### config.mk
export PLATFORM = ihp-sg13g2
export DESIGN_NAME = disp_sched
export DESIGN_NICKNAME = d
export VERILOG_FILES = /design/src/rtl/disp_sched_pkg.sv /design/src/rtl/disp_sched_key_debounce.sv /design/src/rtl/disp_sched.sv
export SDC_FILE = /design/constraint.sdc
export NUM_CORES = 1
export LEC_CHECK = 0
export BUFFER_PORTS_ARGS = -buffer_cell sg13g2_buf_4
export CAP_MARGIN = 5
export CORE_MARGIN = 20
export CORE_UTILIZATION = 63
export CTS_BUF_LIST = sg13g2_buf_8
export DETAILED_ROUTE_END_ITERATION = 7
export PLACE_DENSITY = 0.81
export SYNTH_ARGS = -nofsm -noshare
export SYNTH_HDL_FRONTEND = slang
export SYNTH_SLANG_ARGS = --single-unit
### constraint.sdc
create_clock -name clk -period 2.36 [get_ports clk]
set_clock_uncertainty 0.15 [all_clocks]
set_input_delay 0.472 -clock clk [delete_from_list [all_inputs] [get_ports clk]]
set_output_delay 0.472 -clock clk [all_outputs]
set_load 0.02 [all_outputs]
### src/rtl/disp_sched_pkg.sv
// Shared display-selector types: view encoding, mode encoding and counter sizing helper.
package common_types;

  localparam int unsigned DISP_NUM = 6;

  typedef enum logic [2:0] {
    CC    = 3'd0,
    PC    = 3'd1,
    ADDR  = 3'd2,
    OP    = 3'd3,
    INSTR = 3'd4,
    STATE = 3'd5
  } dispsel_t;

  typedef enum logic {
    AUTO   = 1'b0,
    MANUAL = 1'b1
  } disp_mode_t;

  // Width of a counter that runs 0..n-1, never narrower than 1 bit.
  function automatic int unsigned cnt_width(int unsigned n);
    return (n > 1) ? $clog2(n) : 1;
  endfunction

endpackage

### src/rtl/disp_sched_key_debounce.sv
// Raw active-low KEY -> 2-flop synchroniser -> stability filter -> one-cycle press pulse.
module key_debounce
  import common_types::*;
#(
  parameter int unsigned DB_CYCLES = 2
) (
  input  logic clk,
  input  logic reset_n,
  input  logic key_n,
  output logic press
);

  localparam int unsigned CW = cnt_width(DB_CYCLES);
  localparam logic [CW-1:0] LAST = CW'(DB_CYCLES - 1);

  if (DB_CYCLES == 0) begin : g_bad_db
    $error("key_debounce: DB_CYCLES must be >= 1");
  end

  logic [1:0]    sync;
  logic          lvl;
  logic [CW-1:0] cnt;

  // lvl changes only after the synchronised input has differed for DB_CYCLES cycles
  always_ff @(posedge clk or negedge reset_n) begin
    if (!reset_n) begin
      sync  <= '1;
      lvl   <= 1'b1;
      cnt   <= '0;
      press <= 1'b0;
    end else begin
      sync  <= {sync[0], key_n};
      press <= 1'b0;
      if (sync[1] == lvl) begin
        cnt <= '0;
      end else if (cnt == LAST) begin
        lvl   <= sync[1];
        cnt   <= '0;
        press <= ~sync[1];
      end else begin
        cnt <= cnt + 1'b1;
      end
    end
  end

endmodule

### src/rtl/disp_sched.sv
// 7-segment view sequencer: AUTO dwell rotation / MANUAL key stepping over enabled views.
// Optional post-change blanking enabled by defining DISP_SCHED_BLANK_EN.
module disp_sched
  import common_types::*;
#(
  parameter int unsigned CLK_HZ      = 50_000_000,
  parameter int unsigned DWELL_MS    = 1000,
  parameter int unsigned DEBOUNCE_MS = 10,
  parameter int unsigned BLANK_MS    = 50
) (
  input  logic                clk,
  input  logic                reset_n,
  input  logic                key_next,
  input  logic                key_mode,
  input  logic [DISP_NUM-1:0] en_mask,
  output dispsel_t            sel,
  output logic                auto_mode,
  output logic                adv,
  output logic                blank
);

  localparam int unsigned DWELL = CLK_HZ / 1000 * DWELL_MS;
  localparam int unsigned DB    = CLK_HZ / 1000 * DEBOUNCE_MS;
  localparam int unsigned BLANK = CLK_HZ / 1000 * BLANK_MS;
  localparam int unsigned DW    = cnt_width(DWELL);
  localparam logic [DW-1:0] DWELL_LAST = DW'(DWELL - 1);

  if (DWELL == 0 || DB == 0 || BLANK == 0) begin : g_bad_cfg
    $error("disp_sched: DWELL, DB and BLANK cycle counts must be >= 1");
  end

  // Smallest upward offset wins because the loop visits offsets from largest to smallest.
  function automatic dispsel_t next_view(dispsel_t cur, logic [DISP_NUM-1:0] mask);
    dispsel_t    r;
    logic [2:0]  j;
    int unsigned c;
    r = cur;
    c = 32'(cur);
    for (int unsigned i = DISP_NUM - 1; i > 0; i--) begin
      j = 3'((c + i) % DISP_NUM);
      if (mask[j]) r = dispsel_t'(j);
    end
    return r;
  endfunction

  logic       next_press, mode_press;
  disp_mode_t mode, mode_n;
  dispsel_t   sel_n;
  logic [DW-1:0] cnt, cnt_n;
  logic       adv_n, step, run, blanking;

  key_debounce #(.DB_CYCLES(DB)) u_key_next (
    .clk(clk), .reset_n(reset_n), .key_n(key_next), .press(next_press)
  );
  key_debounce #(.DB_CYCLES(DB)) u_key_mode (
    .clk(clk), .reset_n(reset_n), .key_n(key_mode), .press(mode_press)
  );

  assign run = (mode == AUTO) && !blanking;

  always_comb begin
    mode_n = mode;
    sel_n  = sel;
    cnt_n  = cnt;
    adv_n  = 1'b0;
    step   = 1'b0;
    if (mode_press) begin
      mode_n = (mode == AUTO) ? MANUAL : AUTO;
      cnt_n  = '0;
    end
    if (en_mask == '0) begin
      sel_n = CC;
      cnt_n = '0;
    end else begin
      // disabled current view, key press and dwell expiry all collapse into one advance
      step = !en_mask[sel] || next_press || (run && cnt == DWELL_LAST);
      if (step) begin
        sel_n = next_view(sel, en_mask);
        adv_n = (sel_n != sel);
        cnt_n = '0;
      end else if (run && !mode_press) begin
        cnt_n = cnt + 1'b1;
      end
    end
  end

  always_ff @(posedge clk or negedge reset_n) begin
    if (!reset_n) begin
      mode <= AUTO;
      sel  <= CC;
      cnt  <= '0;
      adv  <= 1'b0;
    end else begin
      mode <= mode_n;
      sel  <= sel_n;
      cnt  <= cnt_n;
      adv  <= adv_n;
    end
  end

`ifdef DISP_SCHED_BLANK_EN
  localparam int unsigned BW = cnt_width(BLANK);
  localparam logic [BW-1:0] BLANK_LAST = BW'(BLANK - 1);
  logic [BW-1:0] bcnt;

  always_ff @(posedge clk or negedge reset_n) begin
    if (!reset_n) begin
      blanking <= 1'b0;
      bcnt     <= '0;
    end else if (adv_n) begin
      blanking <= 1'b1;
      bcnt     <= '0;
    end else if (blanking) begin
      if (bcnt == BLANK_LAST) blanking <= 1'b0;
      else                    bcnt     <= bcnt + 1'b1;
    end
  end
`else
  assign blanking = 1'b0;
`endif

  assign blank     = blanking;
  assign auto_mode = (mode == AUTO);

endmodule

### ihp-sg13g2_excerpts/config.mk
# From ihp-sg13g2/config.mk (excerpt)
# A value set with ?= is a default, which the design's own settings replace.
export DONT_USE_CELLS += \
sg13g2_lgcp_1 \
sg13g2_sighold \
sg13g2_slgcp_1 \
sg13g2_dfrbp_2
export CORE_MARGIN ?= 17.5
export PLACE_DENSITY ?= 0.65
export MIN_ROUTING_LAYER    ?= Metal2
export MAX_ROUTING_LAYER    ?= Metal5
### ihp-sg13g2_excerpts/tech.lef
# From ihp-sg13g2/lef/sg13g2_tech.lef (excerpt)
LAYER Metal2
  TYPE ROUTING ;
  DIRECTION VERTICAL ;
  PITCH 0.48 ;
  WIDTH 0.20 ;
END Metal2
LAYER Metal3
  TYPE ROUTING ;
  DIRECTION HORIZONTAL ;
  PITCH 0.42 ;
  WIDTH 0.20 ;
END Metal3
LAYER Metal4
  TYPE ROUTING ;
  DIRECTION VERTICAL ;
  PITCH 0.48 ;
  WIDTH 0.20 ;
END Metal4
LAYER Metal5
  TYPE ROUTING ;
  DIRECTION HORIZONTAL ;
  PITCH 0.42 ;
  WIDTH 0.20 ;
END Metal5
# From ihp-sg13g2/lef/sg13g2_stdcell.lef (excerpt)
SITE CoreSite
  CLASS CORE ;
  SIZE 0.48 BY 3.78 ;
END CoreSite
### ihp-sg13g2_excerpts/setRC.tcl
# From ihp-sg13g2/setRC.tcl (excerpt)
# kohm/um and pF/um, for estimates until the routed wires are extracted.
set_layer_rc -layer Metal2 -resistance 2.53519E-03 -capacitance 1.69121E-04
set_layer_rc -layer Metal3 -resistance 1.54329E-03 -capacitance 1.82832E-04
set_layer_rc -layer Metal4 -resistance 6.31424E-04 -capacitance 1.66454E-04
set_layer_rc -layer Metal5 -resistance 6.84051E-04 -capacitance 8.57431E-05
set_wire_rc -signal -resistance 2.07259E-03 -capacitance 1.73072E-04
set_wire_rc -clock -resistance 2.48603E-03 -capacitance 1.44812E-04
### ihp-sg13g2_excerpts/cells.lib
/* Parts of the Liberty data used for synthesis and timing (excerpt, values as in the source). It
   holds, for a selection of cell families, the type with the most instances after synthesis (run
   1). It also covers part of the worst setup path after synthesis (run 1). Some of that path's arcs
   have their delay table, in full. The other tables are samples, cut to their first index points.
   Other cells, attributes and tables are omitted. */
/* ihp-sg13g2/lib/sg13g2_stdcell_typ_1p20V_25C.lib */
library (sg13g2_stdcell_typ_1p20V_25C) {
  delay_model : table_lookup;
  capacitive_load_unit (1,pf);
  leakage_power_unit : "1pW";
  time_unit : "1ns";
  voltage_unit : "1V";
  input_threshold_pct_fall : 50;
  input_threshold_pct_rise : 50;
  nom_temperature : 25;
  nom_voltage : 1.2;
  output_threshold_pct_fall : 50;
  output_threshold_pct_rise : 50;
  slew_lower_threshold_pct_fall : 20;
  slew_lower_threshold_pct_rise : 20;
  slew_upper_threshold_pct_fall : 80;
  slew_upper_threshold_pct_rise : 80;
  operating_conditions (sg13g2_stdcell_typ_1p20V_25C) {
    process : 1;
    temperature : 25;
    voltage : 1.2;
  }
  power_lut_template (POWER_7x7ds1) {
    variable_1 : input_transition_time;
    variable_2 : total_output_net_capacitance;
  }
  lu_table_template (TIMING_DELAY_7x7ds1) {
    variable_1 : input_net_transition;
    variable_2 : total_output_net_capacitance;
  }
  power_lut_template (passive_POWER_7x1ds1) {
    variable_1 : input_transition_time;
  }
  cell (sg13g2_a21oi_1) {
    area : 9.072;
    pin (Y) {
      direction : "output";
      function : "!((A1*A2)+B1)";
      max_capacitance : 0.3;
      timing () {
        related_pin : "A1";
        timing_sense : negative_unate;
        timing_type : combinational;
        cell_fall (TIMING_DELAY_7x7ds1) {
          index_1 ("0.0186, 0.0966, 0.174, 0.3294, 0.6408, 1.263, 2.5074");
          index_2 ("0.001, 0.0234, 0.039, 0.0648, 0.108, 0.18, 0.3");
          values ( \
            "0.0394872, 0.134277, 0.198303, 0.303911, 0.480465, 0.77393, 1.26324", \
            "0.0686326, 0.176287, 0.240891, 0.346468, 0.522885, 0.816986, 1.30587", \
            "0.0868663, 0.213236, 0.281434, 0.38842, 0.564757, 0.85844, 1.34795", \
            "0.112125, 0.271752, 0.351187, 0.467424, 0.647851, 0.941855, 1.43065", \
            "0.147382, 0.359059, 0.459309, 0.598676, 0.801644, 1.10879, 1.59943", \
            "0.194549, 0.483526, 0.615471, 0.796653, 1.04631, 1.40214, 1.92879", \
            "0.256659, 0.649864, 0.832757, 1.07519, 1.40579, 1.85542, 2.48437" \
          );
        }
      }
    }
    pin (A1) {
      direction : "input";
      capacitance : 0.00301392;
    }
    pin (A2) {
      direction : "input";
      capacitance : 0.00304949;
    }
    pin (B1) {
      direction : "input";
      capacitance : 0.00287829;
    }
  }
  cell (sg13g2_buf_2) {
    area : 9.072;
    pin (X) {
      direction : "output";
      function : "A";
      max_capacitance : 0.6;
      timing () {
        related_pin : "A";
        timing_sense : positive_unate;
        timing_type : combinational;
        cell_fall (TIMING_DELAY_7x7ds1) {
          index_1 ("0.0186, 0.0966, 0.174, 0.3294, 0.6408, 1.263, 2.5074");
          index_2 ("0.001, 0.0468, 0.078, 0.1296, 0.216, 0.36, 0.6");
          values ( \
            "0.0610477, 0.122568, 0.157706, 0.215185, 0.311077, 0.470558, 0.736255", \
            "0.0973287, 0.160149, 0.195372, 0.252816, 0.348678, 0.508213, 0.773823", \
            "0.121182, 0.185907, 0.221283, 0.278717, 0.374545, 0.533945, 0.799671", \
            "0.154834, 0.224317, 0.259635, 0.317004, 0.4127, 0.572011, 0.837483", \
            "0.200369, 0.278554, 0.314848, 0.371552, 0.466412, 0.625818, 0.890958", \
            "0.25536, 0.348347, 0.386094, 0.442896, 0.537948, 0.696205, 0.961124", \
            "0.323575, 0.436744, 0.478766, 0.539276, 0.635419, 0.794093, 1.05872" \
          );
        }
      }
    }
    pin (A) {
      direction : "input";
      capacitance : 0.00261926;
    }
  }
  cell (sg13g2_dfrbpq_1) {
    area : 48.9888;
    cell_leakage_power : 510.516;
    pin (Q) {
      direction : "output";
      function : "IQ";
      max_capacitance : 0.3;
    }
    pin (CLK) {
      direction : "input";
      capacitance : 0.00276968;
      internal_power () {
        rise_power (passive_POWER_7x1ds1) {
          index_1 ("0.0186, 0.0966, 0.174");
          values ( \
            "0.0110468, 0.0106605, 0.0106869" \
          );
        }
      }
    }
    pin (D) {
      direction : "input";
      capacitance : 0.00141962;
    }
    pin (RESET_B) {
      direction : "input";
      capacitance : 0.00508666;
    }
    ff (IQ,IQN) {
      clear : "RESET_B'";
      clocked_on : "CLK";
      next_state : "D";
    }
  }
  cell (sg13g2_inv_1) {
    area : 5.4432;
    cell_leakage_power : 63.0032;
    pin (Y) {
      direction : "output";
      function : "!(A)";
      max_capacitance : 0.3;
      timing () {
        related_pin : "A";
        timing_sense : negative_unate;
        timing_type : combinational;
        cell_fall (TIMING_DELAY_7x7ds1) {
          index_1 ("0.0186, 0.0966, 0.174, 0.3294, 0.6408, 1.263, 2.5074");
          index_2 ("0.001, 0.0234, 0.039, 0.0648, 0.108, 0.18, 0.3");
          values ( \
            "0.0198838, 0.0721482, 0.106608, 0.163526, 0.258838, 0.417664, 0.68239", \
            "0.0396842, 0.11785, 0.155482, 0.21366, 0.309006, 0.467732, 0.732414", \
            "0.0504068, 0.151895, 0.196172, 0.259858, 0.357974, 0.517016, 0.781368", \
            "0.0639681, 0.20284, 0.259958, 0.33725, 0.447722, 0.613551, 0.87889", \
            "0.0825663, 0.278092, 0.355484, 0.457674, 0.59548, 0.788178, 1.07181", \
            "0.10692, 0.382434, 0.493138, 0.633677, 0.820791, 1.06594, 1.40599", \
            "0.138582, 0.518518, 0.678865, 0.883179, 1.1421, 1.4823, 1.92415" \
          );
        }
      }
    }
    pin (A) {
      direction : "input";
      capacitance : 0.00286745;
    }
  }
  cell (sg13g2_nand2_1) {
    area : 7.2576;
    cell_leakage_power : 81.2456;
    pin (Y) {
      direction : "output";
      function : "!(A*B)";
      max_capacitance : 0.3;
    }
    pin (A) {
      direction : "input";
      capacitance : 0.00288593;
    }
    pin (B) {
      direction : "input";
      capacitance : 0.00297812;
    }
  }
  cell (sg13g2_nor2_1) {
    area : 7.2576;
    cell_leakage_power : 82.9235;
    pin (Y) {
      direction : "output";
      function : "!(A+B)";
      max_capacitance : 0.3;
      internal_power () {
        related_pin : "B";
        rise_power (POWER_7x7ds1) {
          index_1 ("0.0186, 0.0966, 0.174");
          index_2 ("0.001, 0.0234, 0.039");
          values ( \
            "0.00214703, 0.00254861, 0.00255102", \
            "0.00206685, 0.00230515, 0.00233929", \
            "0.00221496, 0.00228389, 0.00230219" \
          );
        }
      }
    }
    pin (A) {
      direction : "input";
      capacitance : 0.00304068;
    }
    pin (B) {
      direction : "input";
      capacitance : 0.00291906;
    }
  }
  cell (sg13g2_xor2_1) {
    area : 14.5152;
    cell_leakage_power : 184.817;
    pin (X) {
      direction : "output";
      function : "(A^B)";
      max_capacitance : 0.3;
    }
    pin (A) {
      direction : "input";
      capacitance : 0.00574527;
    }
    pin (B) {
      direction : "input";
      capacitance : 0.00513561;
    }
  }
}
# Cells and area after synthesis (run 1), for the excerpt's cell types
[synth_cells_by_type]
columns = ["lib_cell", "count", "area_um2"]
rows = [
  ["dfrbpq_1", 77, 3772.1],
  ["nor2_1", 77, 558.8],
  ["xor2_1", 33, 479.0],
  ["nand2_1", 32, 232.2],
  ["inv_1", 23, 125.2],
  ["a21oi_1", 13, 117.9],
  ["buf_2", 12, 108.9],
  ["other types (28)", 203, 2380.2],
  ["total", 470, 7774.4],
]

# Cell delays on the worst setup path before layout (run 1)
# OpenSTA, ideal clock, no wires.
[synth_launch]
kind = "in2reg"
input_arrival_ns = 0.4720
[synth_path_arcs]
columns = ["lib_cell", "pins", "edge_in_out", "in_slew_ns", "load_pF", "cell_delay_ns", "t_out_ns"]
rows = [
  ["buf_2", "A to X", "fall to fall", 0.0000, 0.0256, 0.0853, 0.5573],
  ["and2_1", "B to X", "fall to fall", 0.0510, 0.0022, 0.0795, 0.6368],
  ["buf_1", "A to X", "fall to fall", 0.0205, 0.0176, 0.0944, 0.7312],
  ["mux4_1", "A3 to X", "fall to fall", 0.0629, 0.0085, 0.2162, 0.9474],
  ["a221oi_1", "C1 to Y", "fall to rise", 0.0555, 0.0109, 0.1487, 1.0961],
  ["inv_1", "A to Y", "rise to fall", 0.2041, 0.0054, 0.0743, 1.1704],
  ["a21o_1", "B1 to X", "fall to fall", 0.0542, 0.0030, 0.1106, 1.2810],
  ["nor4_1", "C to Y", "fall to rise", 0.0279, 0.0030, 0.1242, 1.4052],
  ["a21oi_1", "A1 to Y", "rise to fall", 0.1151, 0.0014, 0.0751, 1.4803],
]
[synth_capture]
arrival_time_ns = 1.4803
required_time_ns = 2.0826
setup_slack_ns = 0.6023

==> results of run 1 <==
## sequential cells by signal, indices dropped and copies added (netlist names)
signal            count
u_key_next.lvl        1
cnt                  26
u_key_mode.sync       2
u_key_next.cnt       19
sel                   3
u_key_next.press      1
u_key_mode.cnt       19
u_key_next.sync       2
mode                  1
u_key_mode.lvl        1
adv                   1
u_key_mode.press      1
## worst max-delay path, stage by stage (launching register included)
cell and delay, ps:
dfrbpq_1 230, buf_1 210, nor2b_1 320, a221oi_1 230
o21ai_1 190, a221oi_1 120, nor4_1 210, a21o_1 120
## cells in the mapped netlist (11+ instances only)
library cell / number
nand2_1: 32
and2_1: 16
nor2_1: 77
a21oi_1: 13
buf_1: 16
buf_2: 12
xor2_1: 33
inv_1: 23
dfrbpq_1: 77
nand3_1: 20
xnor2_1: 32
o21ai_1: 12
nor2b_1: 13
nor4_1: 11
## cell usage in the layout, fill, tap and decap left out, types with 3 or more instances in the layout
cell and instances:
nor2_1 77, dfrbpq_1 77, xor2_1 33, xnor2_1 32
nand2_1 32, buf_1 32, inv_1 26, nand3_1 20
buf_8 17, and2_1 16, buf_4 14, nor2b_1 13
a21oi_1 13, o21ai_1 12, nor4_1 11, and4_1 10
nand4_1 10, a22oi_1 9, nand2b_1 8, a221oi_1 8
mux2_1 7, and3_1 4, nor3_1 4, a21o_1 4
or2_1 3
## cell type report
cell class | instances | area (µm²) | share of cell area, %
clock buffer | 17 | 401.0 | 4.807
clock inverter | 3 | 16.33 | 0.1958
inverter | 23 | 125.2 | 1.501
multi-input combinational | 338 | 3583 | 42.96
sequential | 77 | 3772 | 45.23
tie | 1 | 7.258 | 0.08701
timing repair buffer | 46 | 435.5 | 5.221
## stage by stage
stage	hold WS, ps	utilization (%)
after global routing	48.14	71.07
after floorplan	33.58	-
after global placement	34.01	67.52
final	42.49	71.07
after CTS	41.67	71.07
after detailed placement	34.22	67.52
## path summary, 6_finish.rpt
path | startpoint | to | slack (ps)
min in group asynchronous | reset_n | u_key_mode.cnt[14] | 310
hold reg to reg | u_key_next.sync[0] | u_key_next.sync[1] | 40
hold / removal | u_key_next.sync[0] | u_key_next.sync[1] | 40
setup reg to reg | sel[0] | sel[2] | 470
setup / recovery | sel[0] | sel[2] | 470
max in group asynchronous | reset_n | sel[0] | 1220
## power groups by stage
| stage | logic (mW) | clock network (mW) | registers [mW] |
|---|---|---|---|
| 4_1_cts | 0.861 | 0.866 | 1.88 |
| 5_1_grt | 0.963 | 0.914 | 1.89 |
| 3_3_place_gp | 0.845 | 0 | 1.90 |
| 2_1_floorplan | 0.647 | 0 | 1.90 |
| 6_report | 0.872 | 0.852 | 1.88 |
| 3_5_place_dp | 0.857 | 0 | 1.90 |
## kinds of logic after synthesis
group           Yosys count  share of synthesized area [%]
compound gates           46                          6.320
xor+xnor                 65                          12.14
buf+inv                  54                          5.298
flops                    77                          48.52
mux                       9                          2.614
other cells               1                        0.09335
simple gates            218                          25.02
## routing by layer
| layer | vias up | GRT usage, % |
|---|---|---|
| Metal1 | 1705 | - |
| Metal2 | 1462 | 19.94 |
| Metal3 | 117 | 10.63 |
| Metal4 | 0 | 0.1845 |
| Metal5 | - | 0 |
==> results_dict.tcl, run 1 <==
set metrics [dict create \
    critPathLaunchType "flip-flop" \
    total_power_mw 3.606 \
    syn2layout_area_growth_pct 7.281 \
    num_tap_cells 0 \
    p_per_area_nw_per_um2 432.4 \
    postCtsSetupRepairBufs 0 \
    ys_ff_latch 77 \
    syn_inst 470 \
    htree_levels 4 \
    clk_path_buf_depth 2 \
    power_leakage_nw 255.7 \
    diodes 0 \
    switching_share_pct 24.31 \
    worst_setup_path_end_kind "flip-flop" \
    die_h_um 151.1 \
    metal3_length_mm 4.625 \
    clkPwrFrac_pct 23.6 \
    grt_start_max_net_pins 17 \
    fin_tns_setup_ps 0 \
    synth.top_cell.area_share_pct 48.52 \
    layout.nets 514 \
    dpl_worst_slack_ps 480.3 \
    setup_viol 0 \
    max_slew_margin_pct 85.52 \
    fin_crit_sh_pct 80.19 \
    cts_hold_buf 0 \
    cts_tree "built" \
    dr.max_layer_used "Metal4" \
    holdPathStages 0 \
    io_buffer_count 14 \
    numClockSinks 77 \
    metal2Wirelength_mm 6.317 \
    drtIter0Drc 230 \
    cts_resized 0 \
    clk_latency_ps 230 \
    drtPass1Iterations 4 \
    grt_overflow_total 0 \
    viasPerCell 6.503 \
    syn-cell-area_um2 7775 \
    grt_pass1_vias 3251 \
    metal4_wirelength_um 532 \
    synth.yosys.warnings 1 \
    gp_congestion 0.5092 \
    setup_ws_ps 467.4 \
    vias 3284 \
    wl_mm 11.48 \
    r2r_cells 7 \
    rsz0062_at_grt "no" \
    grt_pass1_wl_mm 19.51 \
    avgSynthCellArea_um2 16.54 \
    worst_hold_path_type "flip-flop to flip-flop" \
    drtAntennaViolNets 0 \
    antenna_found_initial 0 \
    core_um2 11740 \
    worst_pin_slew_ps 363.1 \
    die_w_um 151.1 \
    fin_crit_ps 1893 \
    p_sw_mw 0.8765 \
    layout-drive-gt1-share_pct 7.129 \
    dp.cells 485 \
    cp_max_fo 7 \
    irDropWorstVdd_mv 5.421 \
    hold_viol 0 \
    failed_checks "max-fanout violations" \
    p_int_mw 2.730 \
    yosysSeqAreaShare_pct 48.52 \
    p_seq_share_pct 52.2 \
    fillerInstances 539 \
    status "complete, but fails checks" \
    critPathRequiredTime_ps 2320 \
    arrival_ps 1850 \
    criticalPathCategory "flip-flop to flip-flop" \
    ys_top_cells_by_area "dfrbpq_1 49%, nor2_1 7.2%, xor2_1 6.2%, xnor2_1 6.0%, nand2_1 3.0%" \
    synth.distinct_cells 35 \
    fanout_violations 1 \
    clock.fmax_mhz 528.4 \
    drc 0 \
    slew_violations 0 \
    die_area_um2 22830 \
    power_frac_comb_pct 24.2 \
    clkTransAtPathRegs_ps 30 \
    dp_hpwl_mm 8.664 \
    cts_root_buffer "buf_8" \
    stdcell_area_um2 8341 \
    synth.net_count 480 \
    fin_cells 505 \
    row_count 28 \
    placed_cell_area_um2 7923 \
    ioPinCount 16 \
    grtUsageTotal_pct 7.410 \
    drv_cap 0 \
    initial_utilization_pct 66.25 \
    cts_buffers 17 \
    synth_flop_cell "dfrbpq_1" \
    routedWlPerCell_um 22.72 \
    yosysTopAreaCell "dfrbpq_1" \
]
Note: power is estimated with default switching activity, not from simulation.
==> run 2, diff against run 1 <==
--- a/config.mk
+++ b/config.mk
@@ -5,13 +5,14 @@
 export SDC_FILE = /design/constraint.sdc
 export NUM_CORES = 1
 export LEC_CHECK = 0
+export ABC_AREA = 1
 export BUFFER_PORTS_ARGS = -buffer_cell sg13g2_buf_4
 export CAP_MARGIN = 5
 export CORE_MARGIN = 20
-export CORE_UTILIZATION = 63
+export CORE_UTILIZATION = 62
 export CTS_BUF_LIST = sg13g2_buf_8
 export DETAILED_ROUTE_END_ITERATION = 7
-export PLACE_DENSITY = 0.81
+export PLACE_DENSITY = 0.8
 export SYNTH_ARGS = -nofsm -noshare
 export SYNTH_HDL_FRONTEND = slang
 export SYNTH_SLANG_ARGS = --single-unit
==> constraint.sdc (replaced) <==
create_clock -name clk -period 1.76 [get_ports clk]
set_clock_uncertainty 0.15 [all_clocks]
set_input_delay 0.352 -clock clk [delete_from_list [all_inputs] [get_ports clk]]
set_output_delay 0.352 -clock clk [all_outputs]
set_load 0.02 [all_outputs]
==> run 2 against run 1 <==
Sequential share of layout area down 1.4 points. Critical path depth is 6 higher. Cell area increased by 3.5%. Routed wire length is 1.4% higher. Clock power up 34%. Utilization grew 4.1 points. First-iteration DRC count decreased by 23%. Clock-buffer cell count is the same. Worst setup slack lost 470 ps. Hold slack about the same. The flow finishes with violations (max-fanout violations, negative setup slack). Final cell count rose by 19%.
==> results_dict.tcl, run 2 <==
set metrics [dict create \
    status "complete, but fails checks" \
    failed_checks "max-fanout violations, negative setup slack" \
    drtAntennaViolNets 0 \
    path_buf_inv 1 \
    final_core_util_pct 75.17 \
    vias 3555 \
    rsz0062_at_grt "yes" \
    fanout_violations 1 \
    final_common_cell "buf_1" \
    critPathRequiredTime_ps 1710 \
    critPathLaunchType "flip-flop" \
    whs_ps 42.14 \
    crit_chain "nand2_2 > nor2b_2 > nand2_2 > nor3_2 > nand2_2 > nor3_2 > nand2_2 > nor3_2 > nand2_2 > buf_1 > nor4_2 > xnor2_1 > nor2_1" \
    clkPwrFrac_pct 23.2 \
    viasPerCell 5.896 \
    slowest_delay_ps 190 \
    syn2layout_area_growth_pct 17.84 \
    largest_reg_flops 26 \
    worst_setup_path_end_kind "flip-flop" \
    syn_inst 494 \
    die_w_um 148.7 \
    die_area_um2 22110 \
    grt_pass1_vias 3419 \
    final_cell_mix "75 x buf_1, 74 x nor2_1, 71 x inv_1, 69 x dfrbpq_1, 53 x nand2_1" \
    p_sw_mw 1.250 \
    clock.fmax_mhz 567.8 \
    power_frac_comb_pct 25.3 \
    total_power_mw 4.939 \
    grtUsageTotal_pct 7.361 \
    holdPathStages 0 \
    worst_pin_slew_ps 276.8 \
    dp_hpwl_mm 8.454 \
    clkTransAtPathRegs_ps 30 \
    yosysMostFrequentCell "nor2_1" \
    drc 0 \
    row_count 28 \
    grt_start_max_net_pins 17 \
    clk_path_buf_depth 2 \
    largest_registers "cnt (26), u_key_mode.cnt (19), u_key_next.cnt (19)" \
    drv_cap 0 \
    p_per_area_nw_per_um2 572.2 \
    num_tap_cells 0 \
    yosysTopAreaCell "dfrbpq_1" \
    layout.nets 612 \
    io_buffer_count 14 \
    die_h_um 148.7 \
    drtPass1Iterations 4 \
    slowest_stage "dfrbpq_2" \
    p_int_mw 3.689 \
    grt_overflow_total 0 \
    antenna_found_initial 0 \
    max_slew_margin_pct 88.96 \
    clk_latency_ps 220 \
    slew_violations 0 \
    synth_flop_cell "dfrbpq_1" \
    routedWlPerCell_um 19.30 \
    synth.net_count 504 \
    cts_tree "built" \
    diodes 0 \
    cp_max_fo 4 \
    ys_top_cells_by_area "dfrbpq_1 51%, nor2_1 7.7%, nor3_1 6.3%, nand2_1 6.2%, inv_1 5.2%" \
    r2r_cells 13 \
    cp_common_cell "nand2_2" \
    synth.top_cell.area_share_pct 51.50 \
    setup_viol 1 \
    synth_common_cells "78 x nor2_1, 77 x dfrbpq_1, 70 x inv_1" \
    hold_viol 0 \
    numClockSinks 77 \
    ys_ff_latch 77 \
    switching_share_pct 25.31 \
    arrival_ps 1710 \
    syn-cell-area_um2 7325 \
    synth.distinct_cells 29 \
    synth.yosys.warnings 1 \
    worst_hold_path_type "flip-flop to flip-flop" \
    drtIter0Drc 176 \
    criticalPathCategory "flip-flop to flip-flop" \
    layout-drive-gt1-share_pct 19.57 \
    setup_ws_ps -1.042 \
    path_depth 13 \
    grt_pass1_wl_mm 18.91 \
    irDropWorstVdd_mv 7.603 \
    htree_levels 4 \
    initial_utilization_pct 63.80 \
    yosysSeqAreaShare_pct 51.50 \
    wl_mm 11.64 \
    cp_top_family "simple AND/OR/NAND/NOR gates" \
    top_register "cnt" \
    core_um2 11480 \
    avgSynthCellArea_um2 14.83 \
    gp_congestion 0.4799 \
    fillerInstances 487 \
    ioPinCount 16 \
    power_leakage_nw 230.1 \
    fin_crit_sh_pct 100.1 \
    p_seq_share_pct 51.6 \
    cts_root_buffer "buf_8" \
    cts_buffers 17 \
    fin_crit_ps 1761 \
]
==> run 2: timing repair <==
action / 4_1_cts / 5_1_grt
resized for setup: 2 / 32
endpoints found under the setup margin: 1 / 32
hold endpoints to repair: 0 / 0
hold buffers: 0 / 0
setup buffers: 14 / 30
pin swaps: 5 / 26
cloned: 0 / 0
==> run 2: area by class of cell <==
type | count | area, µm² | area share [%]
Multi-Input combinational cell | 333 | 3137 | 36.35
Timing Repair Buffer | 98 | 858.2 | 9.943
Tie cell | 1 | 7.258 | 0.08409
Clock buffer | 17 | 401.0 | 4.646
Clock inverter | 3 | 16.33 | 0.1892
Sequential cell | 77 | 3787 | 43.87
Inverter | 74 | 424.6 | 4.919
==> run 2: power groups by stage <==
stage / combinational (mW) / clock, mW / sequential, mW
CTS: 1.13 / 1.16 / 2.54
global placement: 1.10 / 0 / 2.56
detailed placement: 1.13 / 0 / 2.56
global route: 1.40 / 1.23 / 2.55
floorplan: 0.773 / 0 / 2.57
finish: 1.25 / 1.14 / 2.55
==> run 2: cells by family after synthesis <==
| group | count (synthesis) | share of synthesized area, % |
|---|---|---|
| and+or+nand+nor | 288 | 35.17 |
| buffers and inverters | 83 | 6.911 |
| DFF | 77 | 51.50 |
| AOI/OAI and AO/OA | 38 | 4.929 |
| xor gates and xnor gates | 7 | 1.387 |
| other | 1 | 0.09908 |
==> run 2: routing by layer <==
metal | up-vias | routed length [µm] | global-route usage (%)
Metal2 | 1571 | 6641 | 20.03
Metal1 | 1872 | - | -
Metal3 | 112 | 4461 | 10.48
Metal5 | - | 0 | 0
Metal4 | 0 | 536 | 0.1485
==> run 2: final timing paths <==
kind,startpoint,endpoint,slack (ps)
hold / removal,u_key_mode.sync[0],u_key_mode.sync[1],40
setup reg to reg,u_key_next.cnt[1],u_key_next.cnt[18],-1
min in group asynchronous,reset_n,u_key_mode.lvl,190
setup / recovery,u_key_next.cnt[1],u_key_next.cnt[18],-1
hold reg to reg,u_key_mode.sync[0],u_key_mode.sync[1],40
max in group asynchronous,reset_n,cnt[16],820
==> run 2: stage by stage <==
stage,setup TNS [ps],setup WS [ps],cell area [µm²],instances
4_1_cts,0,0.3814,8292,574
2_1_floorplan,0,151.4,7325,494
5_1_grt,-997.3,-116.6,8631,603
6_report,-1.042,-1.042,8631,603
3_5_place_dp,-5.277,-5.277,7769,540
3_3_place_gp,0,37.18,7769,540
